`src/rtl/coder_prio_seq_if.sv`:
```
// coder_prio_seq_if
// Request/result bundle for the priority encoder.
//   inp   : request word, active-low (bit = 0 means requesting)
//   ivld  : inp valid
//   irdy  : encoder can accept inp
//   res   : index of the selected zero bit
//   none  : accepted word had no zero bit
//   ovld  : res/none valid
//   ordy  : consumer accepts res
// Modports:
//   slave  : encoder side (takes requests, produces results)
//   master : environment side (drives requests, consumes results)
interface coder_prio_seq_if #(
    parameter int LW = 4
) ();
    localparam int W = 2 ** LW;

    logic [W-1:0]  inp;
    logic          ivld;
    logic          irdy;
    logic [LW-1:0] res;
    logic          none;
    logic          ovld;
    logic          ordy;

    modport slave (
        input  inp, ivld, ordy,
        output irdy, res, none, ovld
    );

    modport master (
        output inp, ivld, ordy,
        input  irdy, res, none, ovld
    );
endinterface

```
`src/rtl/coder_prio_seq.sv`:
```
// coder_prio_seq
// Registered first-zero priority encoder with valid/ready handshake on both
// sides and one cycle of latency. Finds the lowest-index zero bit of an
// active-low request word of 2**LW bits, scanning from bit 0 (fixed priority)
// or from a rotating pointer (round-robin).
//
// Ports:
//   clk     : clock, rising edge
//   rst     : asynchronous, active-high reset
//   mode_i  : 0 = fixed priority, 1 = round-robin (sampled with the accepted word)
//   bus     : coder_prio_seq_if.slave (inp/ivld/irdy in, res/none/ovld/ordy out)
//   cnt_o   : count of accepted words that had a zero bit, saturating
//             (present only when CODER_PRIO_SEQ_STAT_EN is defined)
//
// Optional feature macro: CODER_PRIO_SEQ_STAT_EN
//
// state    | meaning
// ---------+-----------------------------------------------
// ST_EMPTY | no result held, ovld = 0
// ST_FULL  | result held in res_q/none_q, ovld = 1
module coder_prio_seq #(
    parameter int LW = 4
) (
    input  logic           clk,
    input  logic           rst,
    input  logic           mode_i,
    coder_prio_seq_if.slave bus
`ifdef CODER_PRIO_SEQ_STAT_EN
    ,
    output logic [15:0]    cnt_o
`endif
);
    localparam int W = 2 ** LW;

    typedef enum logic {
        ST_EMPTY = 1'b0,
        ST_FULL  = 1'b1
    } state_t;

    state_t        state_q, state_d;
    logic [LW-1:0] res_q, res_d;
    logic          none_q, none_d;
    logic [LW-1:0] ptr_q, ptr_d;

    logic          irdy;
    logic          accept;
    logic [LW-1:0] start;
    logic [LW-1:0] cand;
    logic          hit;
    logic [LW-1:0] hit_idx;

    assign irdy   = (state_q == ST_EMPTY) || bus.ordy;
    assign accept = bus.ivld && irdy;

    // Circular scan from the effective start; LW-bit addition wraps the
    // candidate index naturally, so every index is in range.
    always_comb begin
        hit     = 1'b0;
        hit_idx = '0;
        cand    = '0;
        start   = mode_i ? ptr_q : '0;
        for (int i = 0; i < W; i++) begin
            cand = start + LW'(i);
            if (!hit && !bus.inp[cand]) begin
                hit     = 1'b1;
                hit_idx = cand;
            end
        end
    end

    always_comb begin
        state_d = state_q;
        res_d   = res_q;
        none_d  = none_q;
        ptr_d   = ptr_q;
        case (state_q)
            ST_EMPTY: begin
                if (accept) begin
                    state_d = ST_FULL;
                end
            end
            ST_FULL: begin
                if (!accept && bus.ordy) begin
                    state_d = ST_EMPTY;
                end
            end
            default: state_d = ST_EMPTY;
        endcase
        if (accept) begin
            // No zero bit reports the all-ones index, as the legacy encoder did.
            res_d  = hit ? hit_idx : '1;
            none_d = !hit;
            if (!mode_i) begin
                ptr_d = '0;
            end else if (hit) begin
                ptr_d = hit_idx + LW'(1);
            end
        end
    end

    always_ff @(posedge clk or posedge rst) begin
        if (rst) begin
            state_q <= ST_EMPTY;
            res_q   <= '0;
            none_q  <= 1'b0;
            ptr_q   <= '0;
        end else begin
            state_q <= state_d;
            res_q   <= res_d;
            none_q  <= none_d;
            ptr_q   <= ptr_d;
        end
    end

    // res/none are zeroed by reset, so they read 0 whenever reset is applied.
    assign bus.irdy = irdy;
    assign bus.ovld = (state_q == ST_FULL);
    assign bus.res  = res_q;
    assign bus.none = none_q;

`ifdef CODER_PRIO_SEQ_STAT_EN
    logic [15:0] cnt_q, cnt_d;

    always_comb begin
        cnt_d = cnt_q;
        if (accept && hit && (cnt_q != 16'hFFFF)) begin
            cnt_d = cnt_q + 16'd1;
        end
    end

    always_ff @(posedge clk or posedge rst) begin
        if (rst) begin
            cnt_q <= '0;
        end else begin
            cnt_q <= cnt_d;
        end
    end

    assign cnt_o = cnt_q;
`endif
endmodule

```
`src/flat_wrapper.sv`:
```
// flat-port wrapper written by rule: the top's interface ports become plain ports
module coder_prio_seq_flat 
#(
    parameter int LW = 4
)
  (clk, rst, mode_i, bus_inp, bus_ivld, bus_ordy, bus_irdy, bus_res, bus_none, bus_ovld);
  coder_prio_seq_if #(.LW(LW)) bus_i ();
  input  logic clk;
  input  logic rst;
  input  logic mode_i;
  input wire logic [$bits(bus_i.inp)-1:0] bus_inp;
  input wire logic [$bits(bus_i.ivld)-1:0] bus_ivld;
  input wire logic [$bits(bus_i.ordy)-1:0] bus_ordy;
  output wire logic [$bits(bus_i.irdy)-1:0] bus_irdy;
  output wire logic [$bits(bus_i.res)-1:0] bus_res;
  output wire logic [$bits(bus_i.none)-1:0] bus_none;
  output wire logic [$bits(bus_i.ovld)-1:0] bus_ovld;
  assign bus_i.inp = bus_inp;
  assign bus_i.ivld = bus_ivld;
  assign bus_i.ordy = bus_ordy;
  assign bus_irdy = bus_i.irdy;
  assign bus_res = bus_i.res;
  assign bus_none = bus_i.none;
  assign bus_ovld = bus_i.ovld;
  coder_prio_seq #(.LW(LW)) u_core (.clk(clk), .rst(rst), .mode_i(mode_i), .bus(bus_i));
endmodule
```
`config.mk`:
```
export PLATFORM = ihp-sg13g2
export DESIGN_NAME = coder_prio_seq_flat
export DESIGN_NICKNAME = d
export VERILOG_FILES = /design/src/rtl/coder_prio_seq_if.sv /design/src/rtl/coder_prio_seq.sv /design/src/flat_wrapper.sv
export SDC_FILE = /design/constraint.sdc
export NUM_CORES = 1
export LEC_CHECK = 0
export BUFFER_PORTS_ARGS = -buffer_cell sg13g2_buf_2
export CAP_MARGIN = 0
export CELL_PAD_IN_SITES_DETAIL_PLACEMENT = 1
export CELL_PAD_IN_SITES_GLOBAL_PLACEMENT = 2
export CORE_ASPECT_RATIO = 1.1
export CORE_MARGIN = 17
export CORE_UTILIZATION = 35
export CTS_BUF_LIST = sg13g2_buf_16
export CTS_CLUSTER_DIAMETER = 30
export DETAILED_ROUTE_END_ITERATION = 8
export PLACE_DENSITY = 0.88
export SYNTH_ARGS = -nofsm -noshare
export SYNTH_HDL_FRONTEND = slang
export SYNTH_SLANG_ARGS = --single-unit
```
`constraint.sdc`:
```
create_clock -name clk -period 2.55 [get_ports clk]
set_input_delay 0.51 -clock clk [delete_from_list [all_inputs] [get_ports clk]]
set_output_delay 0.51 -clock clk [all_outputs]
set_load 0.02 [all_outputs]
```
==> results.txt <==
----------------------------------------------------
[Outcome]
  Result of the run ... finished with violations
  Violated checks ... negative setup slack

[Power]
  Largest vdd supply drop ... roughly 8.5 mV
  Power density of the placed cells ... 415 nW/um^2
  Clock Power Share ... 6.6%
  Leakage Power ... approximately 460 nW
  Gate power share ... between 80% and 90%
  Net switching power ... approximately 1.6 mW
  Cell-internal power ... 1.67 mW
  Switching share of total power ... approximately 49%
  Share of total power in sequential cells ... under 10%

[STA]
  Relative slew margins ... about 86%
  Pins over their fanout limit ... 0
  Unrepaired setup endpoints after global routing ... true
  Maximum frequency from static timing analysis ... between 0.3 and 0.4 GHz
  Setup clock skew after layout ... approximately 0.35 ps
  Final Slew Violations ... 0
  Number of setup violations in the final report ... 5
  Final hold slack ... 297 ps
  Hold Violations, Final ... 0
  Worst-case setup margin in the final layout ... -98.5 ps
  Actual transition at the worst max-transition pin ... between 300 and 400 ps
  Clock period minus final worst setup slack ... between 2000 and 3000 ps
  Final critical-path share of the clock period ... 104%

[Worst setup path]
  WP data required ... about 2500 ps
  Classification of the worst setup path ... input pin to register
  Critical path peak fanout ... 8
  Element type at the critical path start ... input pin
  Endpoint kind of the worst setup timing path ... register
  Arrival time of data at the critical path endpoint ... ~2600 ps

[Placed design]
  Detail Placement HPWL ... roughly 18000 um
  # port buffers ... 27
  Pre-CTS WS ... -279 ps
  Routability-driven placement congestion ratio ... 0.580

[Route]
  Final routed wire length divided by cell count ... 34.2 um
  Number of vias in the routed layout ... 5377
  DRC violation count after routing ... 0
  Post-DR vias/cell ... approximately 7.5
  Initial DRC Count ... 589
  TritonRoute pass-1 iters ... 5
  Post-route ant nets ... 0
  Total detailed-routing wirelength ... 24400 um

[Floorplan]
  Starting density of the core ... a little over a third
  Number of core rows ... 35
  Number of top-level design ports ... 28
  Area enclosed by the die boundary ... between 20000 and 30000 um^2
  Die Width ... between 150 and 200 um
  Number of tap cells added at floorplan ... 0
  Core ar. ... roughly 16000 um^2
  Die height ... approximately 170 um

[Clocking]
  Htree depth ... 1
  Clock buffer count from CTS ... 3
  Hold buffers post-CTS ... 0
  Clock latency on the worst-skew pair ... roughly 120 ps
  Number of clock sinks ... 10
  CTS tree ... built
  Clock transition at the registers of the reported paths ... ~20 ps
  Clock root buffer ... sg13g2_buf_16
  Worst-case clock buffer depth ... 2

[Job]
  Reported max-cap violation count ... 0

[Min path]
  Type of the worst min-delay path ... register to register

[Final layout]
  Inserted Diodes ... 0
  Leading cell type in the layout, fill and taps excluded ... sg13g2_buf_1
  Number of nets in the layout ... 736
  Most frequent cells in the layout ... sg13g2_buf_1 (182), sg13g2_buf_2 (56), sg13g2_mux2_1 (43)
  Fraction of layout cells with a size suffix above 1 ... 17.4%
  Layout fillers ... approximately 1.3k
  Area growth, synth to finish ... 38.0%

[Synthesis]
  Number of flip-flops and latches in the synthesized netlist ... 10
  Post-Synthesis Cell Area ... about 5700 um^2
  Post-synthesis sequential area ratio ... roughly 8.5%
  Post-Syn Instances ... 493
  Synthesized area per cell ... between 10 and 15 um^2
  Synth unique cells ... 36
  Mapped Nets ... roughly 510
  Number of warnings issued by yosys ... 1

[Global routing]
  Aggregate global routing overflow ... 0
  Maximum number of pins on one net before global-route repair ... 9
  First-pass GRT wire length ... 31600 um
  Number of antenna violations at the first check in global routing ... 0
  Vias in the first global route ... about 4.6k
  Aggregate global-route resource usage ... 10.3%

----------------------------------------------------
## worst paths after layout
check                      slack [ps]           endpoint              start  cells past startpoint
setup / recovery                 -100    u_core.ptr_q[2]             mode_i                     17
hold / removal                    300  u_core.bus.res[3]  u_core.bus.res[3]                      2
setup reg to reg                  -40    u_core.ptr_q[3]    u_core.ptr_q[2]                     17
hold reg to reg                   300  u_core.bus.res[3]  u_core.bus.res[3]                      2
max in group asynchronous        1610  u_core.bus.res[0]                rst                      3
min in group asynchronous         690    u_core.ptr_q[1]                rst                      2
## area by class of cell
type                    count  area (um^2)  area share (%)
multi-input cells         417         4780            60.2
inverters                  23          132            1.67
repair buffers            260         2400            30.2
clock buffers               3          136            1.72
flip-flops and latches     10          494            6.22
## power by group through the flow
stage / combinational, mW / clock [mW] / sequential (mW)
finish: 2.76 / 0.219 / 0.317
global route: 2.94 / 0.226 / 0.322
CTS: 2.41 / 0.221 / 0.313
detailed placement: 2.33 / 0 / 0.313
global placement: 2.24 / 0 / 0.309
floorplan: 1.47 / 0 / 0.311
## cells by family (layout without fill, tap and decap cells)
kind of cell	after synthesis	in the layout	synth area share (%)
AO/OA/AOI/OAI	114	114	21.9
XOR/XNOR	11	11	2.78
buffers and inverters	66	286	11.0
flip-flops	10	10	8.53
multiplexers	46	46	14.9
AND/OR/NAND/NOR	246	246	40.9
## flip-flops by register name, indices dropped and copies added (netlist names)
signal,cells
u_core.ptr_q,4
u_core.bus.res,4
u_core.bus.ovld,1
u_core.bus.none,1
## critical path, stage by stage
cell             delay (ps)
sg13g2_buf_16            60
sg13g2_buf_16            70
sg13g2_inv_4             40
sg13g2_buf_8             80
sg13g2_nor4_1           320
sg13g2_buf_1            170
sg13g2_nor4_1            60
sg13g2_a221oi_1         180
sg13g2_nand2_1          220
sg13g2_and3_1           130
sg13g2_buf_1             70
sg13g2_and3_1            80
sg13g2_a221oi_1         180
sg13g2_buf_1            110
sg13g2_and3_1           140
sg13g2_xnor2_1          100
sg13g2_o21ai_1          100
## Yosys cell counts (all sizes together)
| library cell | instances | area [um^2] |
|---|---|---|
| a21o | 8 | 102 |
| a21oi | 21 | 196 |
| a221oi | 27 | 392 |
| a22oi | 24 | 260 |
| and2 | 17 | 154 |
| and3 | 13 | 165 |
| and4 | 7 | 102 |
| buf | 43 | 504 |
| dfrbpq | 10 | 490 |
| inv | 23 | 129 |
| mux2 | 45 | 816 |
| mux4 | 1 | 38.1 |
| nand2 | 42 | 308 |
| nand2b | 13 | 118 |
| nand3 | 19 | 172 |
| nand3b | 20 | 254 |
| nand4 | 7 | 76.2 |
| nor2 | 38 | 276 |
| nor2b | 16 | 145 |
| nor3 | 17 | 161 |
| nor4 | 15 | 185 |
| o21ai | 34 | 308 |
| or2 | 15 | 136 |
| or3 | 3 | 38.1 |
| or4 | 4 | 58.1 |
| xnor2 | 6 | 87.1 |
| xor2 | 5 | 72.6 |
## what timing repair did
item	4_1_cts	5_1_grt
pin swaps	21	41
setup endpoints to repair	8	8
setup buffers	12	28
resized for setup	19	50
cloned	0	0
## metal layers
| metal | global-route usage, % | vias to the layer above | routed length [um] |
|---|---|---|---|
| Metal1 | - | 2263 | - |
| Metal2 | 27.9 | 2599 | 11700 |
| Metal3 | 13.7 | 507 | 8760 |
| Metal4 | 1.29 | 8 | 3890 |
| Metal5 | 0 | - | 39 |
## through the flow
stage / instances / total power, mW / util, % / area [um^2] / setup TNS [ps]
floorplan: 493 / 1.78 / - / 5750 / 0
global placement: 670 / 2.55 / 44.3 / 7120 / -913
detailed placement: 670 / 2.65 / 44.3 / 7120 / -1690
CTS: 685 / 2.94 / 46.4 / 7450 / 0
global route: 713 / 3.48 / 49.4 / 7930 / -1150
finish: 713 / 3.29 / 49.4 / 7930 / -276
Power figures use the tool's default switching activity.
